### config.mk
export PLATFORM = asap7
export DESIGN_NAME = multicycle_controller
export DESIGN_NICKNAME = d
export VERILOG_FILES = /design/src/rtl/riscv_pkg.sv /design/src/rtl/aludec.sv /design/src/rtl/multicycle_controller.sv
export SDC_FILE = /design/constraint.sdc
export NUM_CORES = 1
export LEC_CHECK = 0
export BUFFER_PORTS_ARGS = -buffer_cell BUFx2_ASAP7_75t_R
export CORE_AREA = 1 1 5.5 5.7
export CORNER = BC
export CTS_CLUSTER_SIZE = 24
export DETAILED_ROUTE_END_ITERATION = 8
export DIE_AREA = 0 0 6.5 6.7
export GPL_ROUTABILITY_DRIVEN = 1
export PLACE_DENSITY = 0.84
export SLEW_MARGIN = 10
export SYNTH_ARGS = -nofsm -noshare
export SYNTH_HDL_FRONTEND = slang
export SYNTH_SLANG_ARGS = --single-unit
### constraint.sdc
# times in ps, capacitances in fF
create_clock -name clk -period 150 [get_ports clk]
set_input_delay 7.5 -clock clk [delete_from_list [all_inputs] [get_ports clk]]
set_output_delay 7.5 -clock clk [all_outputs]
set_load 1 [all_outputs]
### src/rtl/riscv_pkg.sv
// Shared definitions for the multicycle RV32I control path: opcodes, ALU
// operation classes, ALU control codes, FSM state encoding and the
// immediate-format decode.
package riscv_pkg;

  localparam logic [6:0] OP_LOAD  = 7'b0000011;
  localparam logic [6:0] OP_STORE = 7'b0100011;
  localparam logic [6:0] OP_R     = 7'b0110011;
  localparam logic [6:0] OP_I     = 7'b0010011;
  localparam logic [6:0] OP_BEQ   = 7'b1100011;
  localparam logic [6:0] OP_JAL   = 7'b1101111;

  typedef enum logic [1:0] {
    ALUOP_ADD   = 2'b00,
    ALUOP_SUB   = 2'b01,
    ALUOP_FUNCT = 2'b10
  } aluop_t;

  localparam logic [2:0] ALU_ADD = 3'b000;
  localparam logic [2:0] ALU_SUB = 3'b001;
  localparam logic [2:0] ALU_AND = 3'b010;
  localparam logic [2:0] ALU_OR  = 3'b011;
  localparam logic [2:0] ALU_SLT = 3'b101;
  localparam logic [2:0] ALU_XOR = 3'b110;

  typedef enum logic [3:0] {
    FETCH    = 4'd0,
    DECODE   = 4'd1,
    MEMADR   = 4'd2,
    MEMREAD  = 4'd3,
    MEMWB    = 4'd4,
    MEMWRITE = 4'd5,
    EXECUTER = 4'd6,
    EXECUTEI = 4'd7,
    ALUWB    = 4'd8,
    JAL      = 4'd9,
    BEQ      = 4'd10
  } state_t;

  // Immediate format select; unknown opcodes fall back to the I format.
  function automatic logic [1:0] imm_src_of(input logic [6:0] op);
    case (op)
      OP_LOAD, OP_I: imm_src_of = 2'b00;
      OP_STORE:      imm_src_of = 2'b01;
      OP_BEQ:        imm_src_of = 2'b10;
      OP_JAL:        imm_src_of = 2'b11;
      default:       imm_src_of = 2'b00;
    endcase
  endfunction

endpackage

### src/rtl/aludec.sv
// ALU decoder: maps the FSM's ALU operation class plus the instruction
// funct fields onto the ALU's control code.
module aludec
  import riscv_pkg::*;
(
  input  logic       opb5,
  input  logic [2:0] funct3,
  input  logic       funct7b5,
  input  aluop_t     alu_op,
  output logic [2:0] alu_control
);

  // Combinational decode; every unsupported pattern resolves to add.
  always_comb begin
    alu_control = ALU_ADD;
    case (alu_op)
      ALUOP_ADD: alu_control = ALU_ADD;
      ALUOP_SUB: alu_control = ALU_SUB;
      ALUOP_FUNCT: begin
        case (funct3)
          // Only R-type with funct7[5] set subtracts; addi keeps add even
          // when imm[10] happens to be 1.
          3'b000:  alu_control = (opb5 & funct7b5) ? ALU_SUB : ALU_ADD;
          3'b010:  alu_control = ALU_SLT;
          3'b100:  alu_control = ALU_XOR;
          3'b110:  alu_control = ALU_OR;
          3'b111:  alu_control = ALU_AND;
          default: alu_control = ALU_ADD;
        endcase
      end
      default: alu_control = ALU_ADD;
    endcase
  end

endmodule

### src/rtl/multicycle_controller.sv
// Main control FSM of the multicycle RV32I core. Sequences the shared ALU,
// memory and register file; outputs are Moore-decoded from the state
// register, with all write strobes held low while reset is asserted.
module multicycle_controller
  import riscv_pkg::*;
#(
  parameter bit TRAP_ILLEGAL = 1'b1
) (
  input  logic       clk,
  input  logic       reset,
  input  logic [6:0] opcode,
  input  logic [2:0] funct3,
  input  logic       funct7b5,
  input  logic       zero,
  output logic       PCWrite,
  output logic       AdrSrc,
  output logic       MemWrite,
  output logic       IRWrite,
  output logic [1:0] ResultSrc,
  output logic [1:0] ALUSrcA,
  output logic [1:0] ALUSrcB,
  output logic       RegWrite,
  output logic [1:0] ImmSrc,
  output logic [2:0] ALUControl,
  output logic       illegal,
  output logic [3:0] state_dbg
);

  state_t state_q;
  state_t state_d;
  aluop_t alu_op;
  logic   pc_update;
  logic   branch;
  logic   ir_write_raw;
  logic   mem_write_raw;
  logic   reg_write_raw;
  logic   known_op;

  assign known_op = (opcode == OP_LOAD) || (opcode == OP_STORE) ||
                    (opcode == OP_R)    || (opcode == OP_I)     ||
                    (opcode == OP_JAL)  || (opcode == OP_BEQ);

  // State register; reset abandons any instruction in flight.
  always_ff @(posedge clk or posedge reset) begin
    if (reset) state_q <= FETCH;
    else       state_q <= state_d;
  end

  // Next-state selection; unused encodings recover to FETCH.
  always_comb begin
    state_d = FETCH;
    case (state_q)
      FETCH:  state_d = DECODE;
      DECODE: begin
        case (opcode)
          OP_LOAD, OP_STORE: state_d = MEMADR;
          OP_R:              state_d = EXECUTER;
          OP_I:              state_d = EXECUTEI;
          OP_JAL:            state_d = JAL;
          OP_BEQ:            state_d = BEQ;
          default:           state_d = FETCH;
        endcase
      end
      MEMADR:   state_d = opcode[5] ? MEMWRITE : MEMREAD;
      MEMREAD:  state_d = MEMWB;
      MEMWB:    state_d = FETCH;
      MEMWRITE: state_d = FETCH;
      EXECUTER: state_d = ALUWB;
      EXECUTEI: state_d = ALUWB;
      ALUWB:    state_d = FETCH;
      JAL:      state_d = ALUWB;
      BEQ:      state_d = FETCH;
      default:  state_d = FETCH;
    endcase
  end

  // Moore output decode; anything not set for a state stays 0.
  always_comb begin
    pc_update     = 1'b0;
    branch        = 1'b0;
    ir_write_raw  = 1'b0;
    mem_write_raw = 1'b0;
    reg_write_raw = 1'b0;
    AdrSrc        = 1'b0;
    ResultSrc     = 2'b00;
    ALUSrcA       = 2'b00;
    ALUSrcB       = 2'b00;
    alu_op        = ALUOP_ADD;
    case (state_q)
      FETCH: begin
        ir_write_raw = 1'b1;
        ALUSrcB      = 2'b10;
        ResultSrc    = 2'b10;
        pc_update    = 1'b1;
      end
      DECODE: begin
        ALUSrcA = 2'b01;
        ALUSrcB = 2'b01;
      end
      MEMADR: begin
        ALUSrcA = 2'b10;
        ALUSrcB = 2'b01;
      end
      MEMREAD: AdrSrc = 1'b1;
      MEMWB: begin
        ResultSrc     = 2'b01;
        reg_write_raw = 1'b1;
      end
      MEMWRITE: begin
        AdrSrc        = 1'b1;
        mem_write_raw = 1'b1;
      end
      EXECUTER: begin
        ALUSrcA = 2'b10;
        alu_op  = ALUOP_FUNCT;
      end
      EXECUTEI: begin
        ALUSrcA = 2'b10;
        ALUSrcB = 2'b01;
        alu_op  = ALUOP_FUNCT;
      end
      ALUWB: reg_write_raw = 1'b1;
      JAL: begin
        ALUSrcA   = 2'b01;
        ALUSrcB   = 2'b10;
        pc_update = 1'b1;
      end
      BEQ: begin
        ALUSrcA = 2'b10;
        alu_op  = ALUOP_SUB;
        branch  = 1'b1;
      end
      default: ;
    endcase
  end

  assign PCWrite   = ~reset & (pc_update | (branch & zero));
  assign IRWrite   = ~reset & ir_write_raw;
  assign MemWrite  = ~reset & mem_write_raw;
  assign RegWrite  = ~reset & reg_write_raw;
  assign illegal   = TRAP_ILLEGAL & ~reset & (state_q == DECODE) & ~known_op;
  assign ImmSrc    = imm_src_of(opcode);
  assign state_dbg = state_q;

  aludec u_aludec (
    .opb5        (opcode[5]),
    .funct3      (funct3),
    .funct7b5    (funct7b5),
    .alu_op      (alu_op),
    .alu_control (ALUControl)
  );

endmodule
======== Word level (Yosys, flattened, before mapping) ========
Index checks and enable logic that the tools add are counted.
operators by class
  equal/unequal tests ..................... 22
  multiplexer cells ....................... 17
  bitwise operators ....................... 11
  reductions and logical operators ........ 16
operators with widths
  cell                  count
  $pmux W4 S5           2
  $eq A4 B3 Y1 const B  4
  $pmux W2 S2           4
  $pmux W3 S5           1
  $eq A7 B6 Y1 const B  2
  $eq A7 B7 Y1 const B  2
  $eq A4 B4 Y1 const B  3
  $reduce_or A2 Y1      6
  $eq A3 B3 Y1 const B  3
  $and A1 B1 Y1         8
  $eq A4 B2 Y1 const B  2
  $eq A7 B2 Y1 const B  1
  $eq A7 B5 Y1 const B  1
  $mux W1               7
  $pmux W2 S3           1
  $pmux W3 S2           1
  $reduce_or A3 Y1      2
  $logic_or A1 B1 Y1    5
  $eq A4 B1 Y1 const B  1
  $logic_not A4 Y1      1
  $reduce_or A4 Y1      1
  $eq A3 B2 Y1 const B  1
  $logic_not A3 Y1      1
  $mux W3               1
  other kinds (4)       5
word-level totals
  register bits after elaboration ......... 4
  bits of input ports ..................... 14
  logic and storage cells ................. 67

======== Longest topological paths before layout ========
Gate-level depths: netlist of run 1.
  depth in word-level cells ............... 8
  mapped depth ............................ 5

======== Modules after synthesis ========
A second synthesis of run 1 with hierarchy kept.
second synthesis, totals
  cells, all modules ...................... 73
  area total of the unflattened synthesis .. 8.121 um^2
by module, submodules not included
  module                 times used  cells each  area each (um^2)
  multicycle_controller  1           62          7.013
  aludec                 1           11          1.108

======== Worst setup path after synthesis of run 1 ========
OpenSTA, ideal clock, no wires.
  path type ............................... register to output
  start ................................... register state_q[0], in the netlist state_dbg[0]
  end ..................................... output illegal
  arrival time ............................ 129.7 ps
  slack ................................... 12.8 ps
  cell stages (with the launch flop) ...... 6
  buffers on the path ..................... 1
  cell sequence ........................... DFFASRHQNx1 > BUFx12f > INVx11 > AND3x4 > AND2x4 > AND4x2
between the ends
  cells in the longest elaborated chain, start to end .. 3
ends and longest elaborated chain
  element                     RTL line                      text
  start: declaration          multicycle_controller.sv:29   state_t state_q;
  start signal: assignment    multicycle_controller.sv:46   else state_q <= state_d;
  $eq A4 B1 Y1                multicycle_controller.sv:141  assign illegal = TRAP_ILLEGAL & ~reset & (state_q == DECODE) & ~known_op;
  $and A1 B1 Y1 (2 in a row)  multicycle_controller.sv:141
  end: declaration            multicycle_controller.sv:25   output logic illegal,
No other way between the ends.

======== Worst setup path in the final report of run 1 ========
  start ................................... register state_q[2], in the netlist state_dbg[2]
  end ..................................... output ALUSrcB[0]
between the ends
  cells in the longest elaborated chain, start to end .. 3
  elaborated cells on any way between the ends .. 8
ends and longest elaborated chain
  element                                                         RTL line                     text
  $eq A4 B1 Y1 (tied with other cells)                            multicycle_controller.sv:89  case (state_q)
  $reduce_or A3 Y1 (no line) or $reduce_or A2 Y1 (tied branches)  -
  $pmux W2 S2 (*)                                                 multicycle_controller.sv:89
  end: declaration                                                multicycle_controller.sv:21  output logic [1:0] ALUSrcB,
Every way passes the cells marked *; elsewhere a longest branch is shown, timed or not.

==> metrics.md, run 1 <==
| Metric | Value |
|---|---|
| Status | `finished with violations` |
| Failing checks | `negative setup slack` |
| Wire length on M4 | `28 µm` |
| Die area | `43.55 µm²` |
| Cell Rows | `17` |
| Power density cells | `31490 mW/mm²` |
| Most common cell after layout, fill and taps aside | `BUFx2` |
| Gr ovfl total | `0` |
| Final WS setup | `-21.07 ps` |
| Fin crit share | `114.0%` |
| Initial drt markers | `22` |
| CP startpoint kind | `flop` |
| Max FO, Critical Path | `6` |
| Slew Limit Fails | `0` |
| CTS tree | `done` |
| Power, Total | `0.4417 mW` |
| Antenna violation net count after detailed routing | `0` |
| Maximum root-to-sink buffer count | `2` |
| Finish-stage setup viols | `14` |
| Tightest Pin Transition | `52.06 ps` |
| Worst vdd ir | `0.01407 V` |
| Hpwl dp | `169.4 µm` |
| H-tree Lvls | `1` |
| Gpl congestion | `0.5202` |
| Initial Util | `42.18%` |
| Final non-filler cell total | `161` |
| Yosys reg bits | `4` |
| Main synth FF type | `DFFASRHQNx1` |
| Post-Synthesis Mean Instance Area | `0.1143 µm²` |
| Vias in the first global route | `913` |
| Final TNS setup | `-160.1 ps` |
| Drt first pass iters | `2` |
| Place WS | `-0.2865 ps` |
| GR Util All Layers | `6.448%` |
| Placed Cells | `148` |
| Share of layout cells above drive strength 1 | `62.20%` |
| CP required | `143 ps` |
| Fmax | `5846 MHz` |
| M2 Wirelength | `76 µm` |
| CTS Buf Count | `3` |
| Wire length on M3 | `115 µm` |
| Synth Instances | `75` |
| Root Driver | `BUFx2` |
| RSZ-0062 raised after global routing | `true` |
| Count of input and output buffers | `34` |
| Synth Cell Area | `8.573 µm²` |
| First-pass GRT wire length | `372 µm` |
| Total length of routed wires | `226 µm` |
| Worst skew pair latency | `25 ps` |
| Core area | `20.32 µm²` |
| Via/cell ratio | `5.640` |
| Max Clock Skew | `1.571 ps` |
| Number of nets in the layout | `143` |
| Post-synth ARST share | `100.0%` |
| Sequential share of the synthesized area | `17.69%` |
| Clock Sink Count | `4` |
| DRC viols | `0` |
| Final Hold Fails | `0` |
| # IOs | `35` |
| Max-cap violations | `0` |
| Min Clock Period, post-route | `171.1 ps` |
| Worst setup EP type | `output pin` |
| Die X | `6.500 µm` |
| Worst hold-check path type | `primary input to asynchronous set/reset pin` |
| Synth cell types | `28` |
| Die height | `6.700 µm` |
| YS warnings | `1` |
| Leakage | `10.09 nW` |
| Max FFs per register | `4` |
| Diodes inserted | `0` |
| Setup CP Type | `flop to output pin` |
| Commonest cells after routing, fill and taps aside | `BUFx2, BUFx3, INVx1, AND3x1, AO21x1` |
| Layout area overhead | `63.61%` |
| Clock slew at the register clock pins of the worst setup and hold paths | `8 ps` |
| Vias | `908` |
| Drt wl/cell | `1.404 µm` |
| Arr. time, crit path | `164 ps` |
| Largest net degree at the start of global routing | `10` |
| Slew HR | `83.73%` |
[worst max-delay path: stages, from the launching register on]
cell and delay [ps]:
DFFASRHQNx1 51, BUFx3 23, XOR2x2 27, NOR2x1 7, OA21x2 16, BUFx3 12
[worst paths after layout]
path | from | to | depth (start not counted) | slack (ps)
setup / recovery | state_dbg[2] | ALUSrcB[0] | 5 | -21
hold / removal | reset | state_dbg[3] | 3 | 4
setup reg to reg | state_dbg[1] | state_dbg[2] | 6 | 8
hold reg to reg | state_dbg[3] | state_dbg[2] | 2 | 58
max in group asynchronous | reset | state_dbg[1] | 3 | 134
min in group clk | opcode[5] | state_dbg[1] | 3 | 16
[layout make-up]
cell class | instances | area [µm²]
Tie cell | 4 | 0.1750
Tap cell | 34 | 0.9914
Clock buffer | 3 | 0.2187
Timing Repair Buffer | 51 | 4.549
Sequential cell | 4 | 1.516
Inverter | 11 | 0.6561
Fill cell | 105 | 6.299
Multi-Input combinational cell | 54 | 5.919
[kinds of logic after synthesis]
group,count (synthesis),synth area share [%]
AOI/OAI and AO/OA,17,20.58
xor gates and xnor gates,4,7.483
buffers and inverters,16,15.65
DFF,4,17.69
other,1,0.5102
and+or+nand+nor,33,38.10
[through the flow]
stage	instance area, µm²	util [%]	hold slack (ps)
CTS	13.82	68.01	3.519
global placement	12.28	60.40	16.23
finish	14.03	69.01	3.655
detailed placement	12.28	60.40	16.07
floorplan	8.704	-	4.958
global route	14.03	69.01	4.945
[where the power goes]
part	switching [mW]	internal, mW
clock network	0.0165	0.0263
registers	0.00414	0.0381
logic	0.136	0.221
total	0.156	0.285
[Yosys cell counts, types with 2 or more instances]
cell | n | area [µm²]
OA21x2 | 4 | 0.4082
DFFASRHQNx1 | 4 | 1.516
AND5x1 | 3 | 0.3499
INVx1 | 8 | 0.3499
OA211x2 | 3 | 0.3499
NAND2x1 | 3 | 0.2624
AND2x2 | 4 | 0.3499
NOR2x1 | 4 | 0.3499
AND3x1 | 9 | 0.7873
XOR2x2 | 4 | 0.6415
AND4x1 | 4 | 0.4082
INVx2 | 2 | 0.1166
AO21x1 | 7 | 0.6124
BUFx3 | 2 | 0.1750
[per-layer routing]
layer | GRT usage [%] | vias up | part of all wire [%]
M7 | 0 | - | 0
M6 | 0 | 0 | 0
M5 | 2.256 | 0 | 2.7
M4 | 2.041 | 8 | 12
M3 | 14.52 | 62 | 51
M2 | 12.35 | 474 | 34
M1 | - | 364 | -
[repair_timing]
item / 4_1_cts / 5_1_grt
gates cloned: 1 / 0
hold endpoints to repair: 4 / 0
pin swaps: 7 / 2
hold buffers: 1 / 0
setup endpoints to repair: 14 / 13
setup buffers: 6 / 4
gates resized for setup: 16 / 3
(Power assumes the default switching activity.)
==> inputs of run 2 (changes only) <==
RECOVER_POWER = 100   (was unset)
==> metrics.md, run 2 (synthesis results as in run 1) <==
| Metric | Value |
|---|---|
| Status | `finished with violations (unchanged)` |
| Failing checks | `negative setup slack (unchanged)` |
| Gpl congestion | `0.5202 (unchanged)` |
| Arr. time, crit path | `164 ps (about the same)` |
| Wire length on M4 | `25 µm (was 28 µm)` |
| Tightest Pin Transition | `51.70 ps (was 52.06 ps)` |
| Vias | `885 (was 908)` |
| Fillers | `107 (was 105)` |
| Die height | `6.700 µm (unchanged)` |
| Initial Util | `42.18% (unchanged)` |
| Total length of routed wires | `225 µm (was 226 µm)` |
| Drt first pass iters | `3 (was 2)` |
| Fmax | `5844 MHz (was 5846 MHz)` |
| Hpwl dp | `169.4 µm (unchanged)` |
| H-tree Lvls | `1 (unchanged)` |
| Register-to-Register Path Depth | `6 (unchanged)` |
| Finish-stage setup viols | `14 (unchanged)` |
| Seq. cell area | `1.516 µm² (unchanged)` |
| Top sig layer | `M5 (unchanged)` |
| Max stage delay on crit path | `51 ps (about the same)` |
| Core area | `20.32 µm² (unchanged)` |
| Share of layout cells above drive strength 1 | `62.20% (unchanged)` |
| DRC viols | `0 (unchanged)` |
| Placed Cells | `148 (unchanged)` |
| Via/cell ratio | `5.497 (was 5.640)` |
| Drt wl/cell | `1.398 µm (was 1.404 µm)` |
| CTS tree | `done (unchanged)` |
| Min Clock Period, post-route | `171.1 ps (about the same)` |
| Setup CP Type | `flop to output pin (unchanged)` |
| Max FFs per register | `4 (unchanged)` |
| # IOs | `35 (unchanged)` |
| CTS Buf Count | `3 (unchanged)` |
| Diodes inserted | `0 (unchanged)` |
| Vias in the first global route | `913 (unchanged)` |
| Multi-input logic area | `5.919 µm² (unchanged)` |
| Largest net degree at the start of global routing | `10 (unchanged)` |
| Final non-filler cell total | `161 (unchanged)` |
| Clock Sink Count | `4 (unchanged)` |
| Power density cells | `31380 mW/mm² (was 31490 mW/mm²)` |
| Worst hold-check path type | `primary input to asynchronous set/reset pin (unchanged)` |
| Worst setup EP type | `output pin (unchanged)` |
| CP startpoint kind | `flop (unchanged)` |
| CP cell instances | `BUFx3 > XOR2x2 > NOR2x1 > OA21x2 > BUFx3 (unchanged)` |
| M2 Wirelength | `78 µm (was 76 µm)` |
| Worst vdd ir | `0.01406 V (was 0.01407 V)` |
| CP max-delay cell | `DFFASRHQNx1 (unchanged)` |
| CP required | `143 ps (about the same)` |
| Slew Limit Fails | `0 (unchanged)` |
| Wire length on M3 | `116 µm (was 115 µm)` |
| Cell Rows | `17 (unchanged)` |
| Combinational fraction of design power | `80.7% (about the same)` |
| Number of nets in the layout | `143 (unchanged)` |
| Maximum root-to-sink buffer count | `2 (unchanged)` |
| Fin crit share | `114.1% (was 114.0%)` |
| Die area | `43.55 µm² (unchanged)` |
| Final Hold Fails | `0 (unchanged)` |
| Sequential fraction of design power | `9.6% (about the same)` |
| Max Clock Skew | `1.490 ps (was 1.571 ps)` |
| Place WS | `-0.2865 ps (unchanged)` |
| GR Util All Layers | `6.448% (unchanged)` |
| First-pass GRT wire length | `372 µm (unchanged)` |
| Commonest cells after routing, fill and taps aside | `BUFx2, BUFx3, INVx1, AND3x1, AO21x1 (unchanged)` |
| Worst skew pair latency | `25 ps (about the same)` |
| Initial drt markers | `21 (was 22)` |
| Most common cell after layout, fill and taps aside | `BUFx2 (unchanged)` |
| Count of input and output buffers | `34 (unchanged)` |
| Cell Int Power | `0.2830 mW (was 0.2854 mW)` |
| Clock power share | `9.7% (about the same)` |
| Crit-path most repeated cell | `BUFx3 (unchanged)` |
| Root Driver | `BUFx2 (unchanged)` |
| Antenna violation net count after detailed routing | `0 (unchanged)` |
| Max-cap violations | `0 (unchanged)` |
| Die X | `6.500 µm (unchanged)` |
| Switch Pwr | `0.1562 mW (was 0.1563 mW)` |
| Leakage | `10.04 nW (was 10.09 nW)` |
| Clock slew at the register clock pins of the worst setup and hold paths | `8 ps (about the same)` |
| Layout area overhead | `63.27% (was 63.61%)` |
| Final WS setup | `-21.10 ps (was -21.07 ps)` |
| Gr ovfl total | `0 (unchanged)` |
| Slew HR | `83.84% (was 83.73%)` |
| Sw Ratio | `35.56% (was 35.39%)` |
| RSZ-0062 raised after global routing | `true (unchanged)` |
| Max FO, Critical Path | `6 (unchanged)` |
run 2: cell types whose count changed in the layout (fill, tap and decap cells not counted):
| cell | change |
|---|---|
| BUFx2 | +2 |
| BUFx3 | -2 |
run 2: repair_timing:
item | 4_1_cts | 5_1_grt
pin swaps | 7 | 2
setup endpoints to repair | 14 | 13
hold buffers | 1 | 0
hold endpoints to repair | 4 | 0
gates cloned | 1 | 0
resized for setup | 16 | 3
setup buffers | 6 | 4
run 2: worst paths after layout:
check                      slack, ps          from           end
max                              -21  state_dbg[2]    ALUSrcB[0]
min                                4         reset  state_dbg[2]
max reg2reg                        8  state_dbg[0]  state_dbg[1]
min reg2reg                       58  state_dbg[3]  state_dbg[2]
max in group asynchronous        134         reset  state_dbg[1]
min in group clk                  16     opcode[5]  state_dbg[1]
run 2: power groups by stage:
| stage | Sequential (mW) | Combinational, mW | Clock (mW) |
|---|---|---|---|
| final | 0.0422 | 0.354 | 0.0427 |
| after global routing | 0.0427 | 0.366 | 0.0440 |
| after detailed placement | 0.0428 | 0.268 | 0 |
| after floorplan | 0.0450 | 0.200 | 0 |
| after CTS | 0.0423 | 0.323 | 0.0426 |
| after global placement | 0.0428 | 0.266 | 0 |
run 2: critical path: cells and delay by family (launching register included):
family	cells	cell delay (ps)
AND/OR/NAND/NOR	1	7
buffers and inverters	2	36
XOR/XNOR	1	27
AO/OA/AOI/OAI	1	16
flip-flops	1	51
run 2: layout make-up:
type	count	area share (%)
multi-input cells	54	42.29
repair buffers	51	32.29
flip-flops and latches	4	10.83
well taps	34	7.083
inverters	11	4.688
clock buffers	3	1.563
tie cells	4	1.250
run 2: per-layer routing:
| layer | up-vias | track usage, % |
|---|---|---|
| M1 | 364 | - |
| M2 | 463 | 12.35 |
| M3 | 50 | 14.52 |
| M4 | 8 | 2.041 |
| M5 | 0 | 2.256 |
| M6 | 0 | 0 |
| M7 | - | 0 |
run 2: stage by stage:
| stage | hold WS, ps | util (%) | instance area (µm²) | power, mW | TNS (ps) |
|---|---|---|---|---|---|
| 2_1_floorplan | 4.958 | - | 8.704 | 0.2450 | 0 |
| 3_3_place_gp | 16.23 | 60.40 | 12.28 | 0.3087 | 0 |
| 3_5_place_dp | 16.07 | 60.40 | 12.28 | 0.3111 | -0.2865 |
| 4_1_cts | 3.519 | 68.01 | 13.82 | 0.4079 | -154.5 |
| 5_1_grt | 4.945 | 68.87 | 14.00 | 0.4523 | -207.1 |
| 6_report | 3.683 | 68.87 | 14.00 | 0.4393 | -160.5 |
==> inputs of run 3 (changes only) <==
ABC_AREA = 1   (was unset)
CORE_AREA = 1 1 5.6 5.8   (was 1 1 5.5 5.7)
DIE_AREA = 0 0 6.6 6.8   (was 0 0 6.5 6.7)
==> metrics.md, run 3 <==
| Metric | Value |
|---|---|
| Main synth FF type | `DFFASRHQNx1 (unchanged)` |
| Post-synth ARST share | `100.0% (unchanged)` |
| Maximum root-to-sink buffer count | `2 (unchanged)` |
| Synth Instances | `84 (was 75)` |
| Cell Rows | `17 (unchanged)` |
| Setup CP Type | `flop to output pin (unchanged)` |
| Cell Int Power | `0.2806 mW (was 0.2830 mW)` |
| Root Driver | `BUFx2 (unchanged)` |
| Clock slew at the register clock pins of the worst setup and hold paths | `7 ps (was 8 ps)` |
| Post-synth top area cell | `DFFASRHQNx1 (unchanged)` |
| Layout area overhead | `78.34% (was 63.27%)` |
| YS warnings | `1 (unchanged)` |
| Adder-Cell Fraction of Synth Area | `0% (unchanged)` |
| CTS tree | `done (unchanged)` |
| GR Util All Layers | `6.671% (was 6.448%)` |
| Worst hold slack | `0.4446 ps (was 3.683 ps)` |
| Crit path launch | `state_dbg[1] (was state_dbg[2])` |
| Most instantiated cells after synthesis | `NAND2x1, NOR2x1, INVx1, AND3x1 (was AND3x1, INVx1, AO21x1)` |
| XOR/XNOR Fraction of Synth Area | `1.792% (was 7.483%)` |
| Final non-filler cell total | `178 (was 161)` |
| Min Clock Period, post-route | `165.3 ps (was 171.1 ps)` |
| Worst hold-check path type | `primary input to flop (was primary input to asynchronous set/reset pin)` |
| RSZ-0062 raised after global routing | `true (unchanged)` |
| Power density cells | `30160 mW/mm² (was 31380 mW/mm²)` |
| CP startpoint kind | `flop (unchanged)` |
| Die area | `44.88 µm² (was 43.55 µm²)` |
| DRC viols | `0 (unchanged)` |
| Share of layout cells above drive strength 1 | `61.81% (was 62.20%)` |
| Largest net degree at the start of global routing | `8 (was 10)` |
| Vias in the first global route | `920 (was 913)` |
| Final Hold Fails | `0 (unchanged)` |
| Leakage | `12.28 nW (was 10.04 nW)` |
| Top cell type's share of synthesized area | `16.94% (was 17.69%)` |
| Combinational fraction of design power | `82.5% (was 80.7%)` |
| Fin crit share | `110.2% (was 114.1%)` |
| Die height | `6.800 µm (was 6.700 µm)` |
| Total length of routed wires | `263 µm (was 225 µm)` |
| Worst skew pair latency | `25 ps (about the same)` |
| Yosys reg bits | `4 (unchanged)` |
| Fin util | `76.68% (was 68.87%)` |
| Synth cell types | `25 (was 28)` |
| Slew HR | `87.17% (was 83.84%)` |
| Post-Synthesis Mean Instance Area | `0.1066 µm² (was 0.1143 µm²)` |
| Post-synthesis compound-gate area fraction | `18.08% (was 20.58%)` |
| Tightest Pin Transition | `41.05 ps (was 51.70 ps)` |
| CP required | `143 ps (about the same)` |
| Max Clock Skew | `0.8936 ps (was 1.490 ps)` |
| Via/cell ratio | `5.410 (was 5.497)` |
| Placed Cells | `158 (was 148)` |
| Drt first pass iters | `2 (was 3)` |
| Max FFs per register | `4 (unchanged)` |
| Core area | `20.82 µm² (was 20.32 µm²)` |
| Count of input and output buffers | `34 (unchanged)` |
| Fmax | `6051 MHz (was 5844 MHz)` |
| Number of nets in the layout | `160 (was 143)` |
| Commonest cells after routing, fill and taps aside | `BUFx3, BUFx2 (was BUFx2, BUFx3, INVx1, AND3x1, AO21x1)` |
| CP max-delay cell | `DFFASRHQNx1 (unchanged)` |
| Gr ovfl total | `0 (unchanged)` |
| Fillers | `95 (was 107)` |
| Status | `finished with violations (unchanged)` |
| Failing checks | `negative setup slack (unchanged)` |
| Dominant cells by area after synthesis | `DFFASRHQNx1, NAND2x1, NOR2x1 (was DFFASRHQNx1, AND3x1, XOR2x2)` |
| Vias | `963 (was 885)` |
| Finish-stage setup viols | `16 (was 14)` |
| Diodes inserted | `0 (unchanged)` |
| Clock Sink Count | `4 (unchanged)` |
| Initial drt markers | `6 (was 21)` |
| R2r setup slk | `-5 ps (was 8 ps)` |
| Sequential fraction of design power | `8.8% (was 9.6%)` |
| Clock power share | `8.7% (was 9.7%)` |
| Worst vdd ir | `0.01623 V (was 0.01406 V)` |
| # IOs | `35 (unchanged)` |
| Drt wl/cell | `1.478 µm (was 1.398 µm)` |
| Initial Util | `43.00% (was 42.18%)` |
| Launch point of the worst reg-to-reg path | `state_dbg[2] (was state_dbg[0])` |
| Synth Cell Area | `8.952 µm² (was 8.573 µm²)` |
| Top-count cell post-synth | `NAND2x1 (was AND3x1)` |
| Die X | `6.600 µm (was 6.500 µm)` |
| Simple logic cell fraction of the synthesized area | `50.33% (was 38.10%)` |
| Hold Startpoint | `opcode[4]` |
| Sequential share of the synthesized area | `16.94% (was 17.69%)` |
| Worst setup EP type | `output pin (unchanged)` |
| Sw Ratio | `41.73% (was 35.56%)` |
| Slew Limit Fails | `0 (unchanged)` |
| Max-cap violations | `0 (unchanged)` |
| Final TNS setup | `-133.9 ps (was -160.5 ps)` |
| Max FO, Critical Path | `4 (was 6)` |
| Most common cell after layout, fill and taps aside | `BUFx3 (was BUFx2)` |
| Max stage delay on crit path | `49 ps (was 51 ps)` |
| CP cell instances | `BUFx3 > AND2x4 > AND2x4 > NOR2x2 > AOI21x1 > BUFx3 (was BUFx3 > XOR2x2 > NOR2x1 > OA21x2 > BUFx3)` |
| Antenna violation net count after detailed routing | `0 (unchanged)` |
| Gpl congestion | `0.4617 (was 0.5202)` |
| Switch Pwr | `0.2009 mW (was 0.1562 mW)` |
| Final WS setup | `-15.27 ps (was -21.10 ps)` |
| Arr. time, crit path | `158 ps (was 164 ps)` |
| CTS Buf Count | `3 (unchanged)` |
| H-tree Lvls | `1 (unchanged)` |
| Largest family of logic cells by synthesized area | `simple AND/OR/NAND/NOR gates (unchanged)` |
| First-pass GRT wire length | `381 µm (was 372 µm)` |
| Hpwl dp | `179.4 µm (was 169.4 µm)` |
run 3: critical path: cells and delay by family, from the launching register on:
family | cells | cell delay [ps]
buffers and inverters | 2 | 36
AOI/OAI and AO/OA | 1 | 7
DFF | 1 | 49
and+or+nand+nor | 3 | 40
run 3: logic make-up (layout without fill, tap and decap cells):
kind of cell / after synthesis / count (layout)
other: 1 / 4
XOR/XNOR: 1 / 1
buffers and inverters: 18 / 75
AND/OR/NAND/NOR: 45 / 45
flip-flops: 4 / 4
AO/OA/AOI/OAI: 15 / 15
run 3: timing repair:
| item | in CTS | in global routing |
|---|---|---|
| endpoints found under the setup margin | 15 | 17 |
| resized for setup | 26 | 12 |
| hold buffers | 1 | 0 |
| pin swaps | 7 | 5 |
| endpoints found under the hold margin | 4 | 0 |
| gates cloned | 0 | 0 |
| setup buffers | 8 | 8 |
run 3: through the flow:
stage / power, mW / setup slack, ps / area (µm²)
6_report: 0.4815 / -15.27 / 15.97
2_1_floorplan: 0.2260 / 11.34 / 9.083
3_5_place_dp: 0.3111 / 6.218 / 12.87
3_3_place_gp: 0.3086 / 6.842 / 12.87
5_1_grt: 0.4987 / -19.69 / 15.97
4_1_cts: 0.4190 / -16.53 / 14.74
run 3: cell type report:
type | instances | area (µm²) | area share [%]
clock buffer | 3 | 0.2187 | 1.370
inverter | 16 | 0.9477 | 5.936
tap | 34 | 0.9914 | 6.210
tie | 4 | 0.1750 | 1.096
timing repair buffer | 56 | 5.132 | 32.15
sequential | 4 | 1.516 | 9.498
multi-input combinational | 61 | 6.984 | 43.74
run 3: power groups by stage:
| stage | registers, mW | logic, mW | clock network, mW |
|---|---|---|---|
| floorplan | 0.0420 | 0.184 | 0 |
| global placement | 0.0526 | 0.256 | 0 |
| detailed placement | 0.0531 | 0.258 | 0 |
| CTS | 0.0528 | 0.326 | 0.0405 |
| global route | 0.0427 | 0.413 | 0.0435 |
| finish | 0.0426 | 0.397 | 0.0418 |
run 3: path summary, 6_finish.rpt:
path,end,cells past startpoint
worst max-delay path,PCWrite,6
worst min-delay path,state_dbg[2],3
worst max register to register,state_dbg[0],8
worst min register to register,state_dbg[2],3
max in group asynchronous,state_dbg[3],3
min in group asynchronous,state_dbg[2],3
run 3: layer usage:
metal	GRT usage, %	wire length (µm)
M6	0	0
M5	2.613	9
M3	15.21	135
M4	2.193	33
M2	12.22	84
M7	0	0
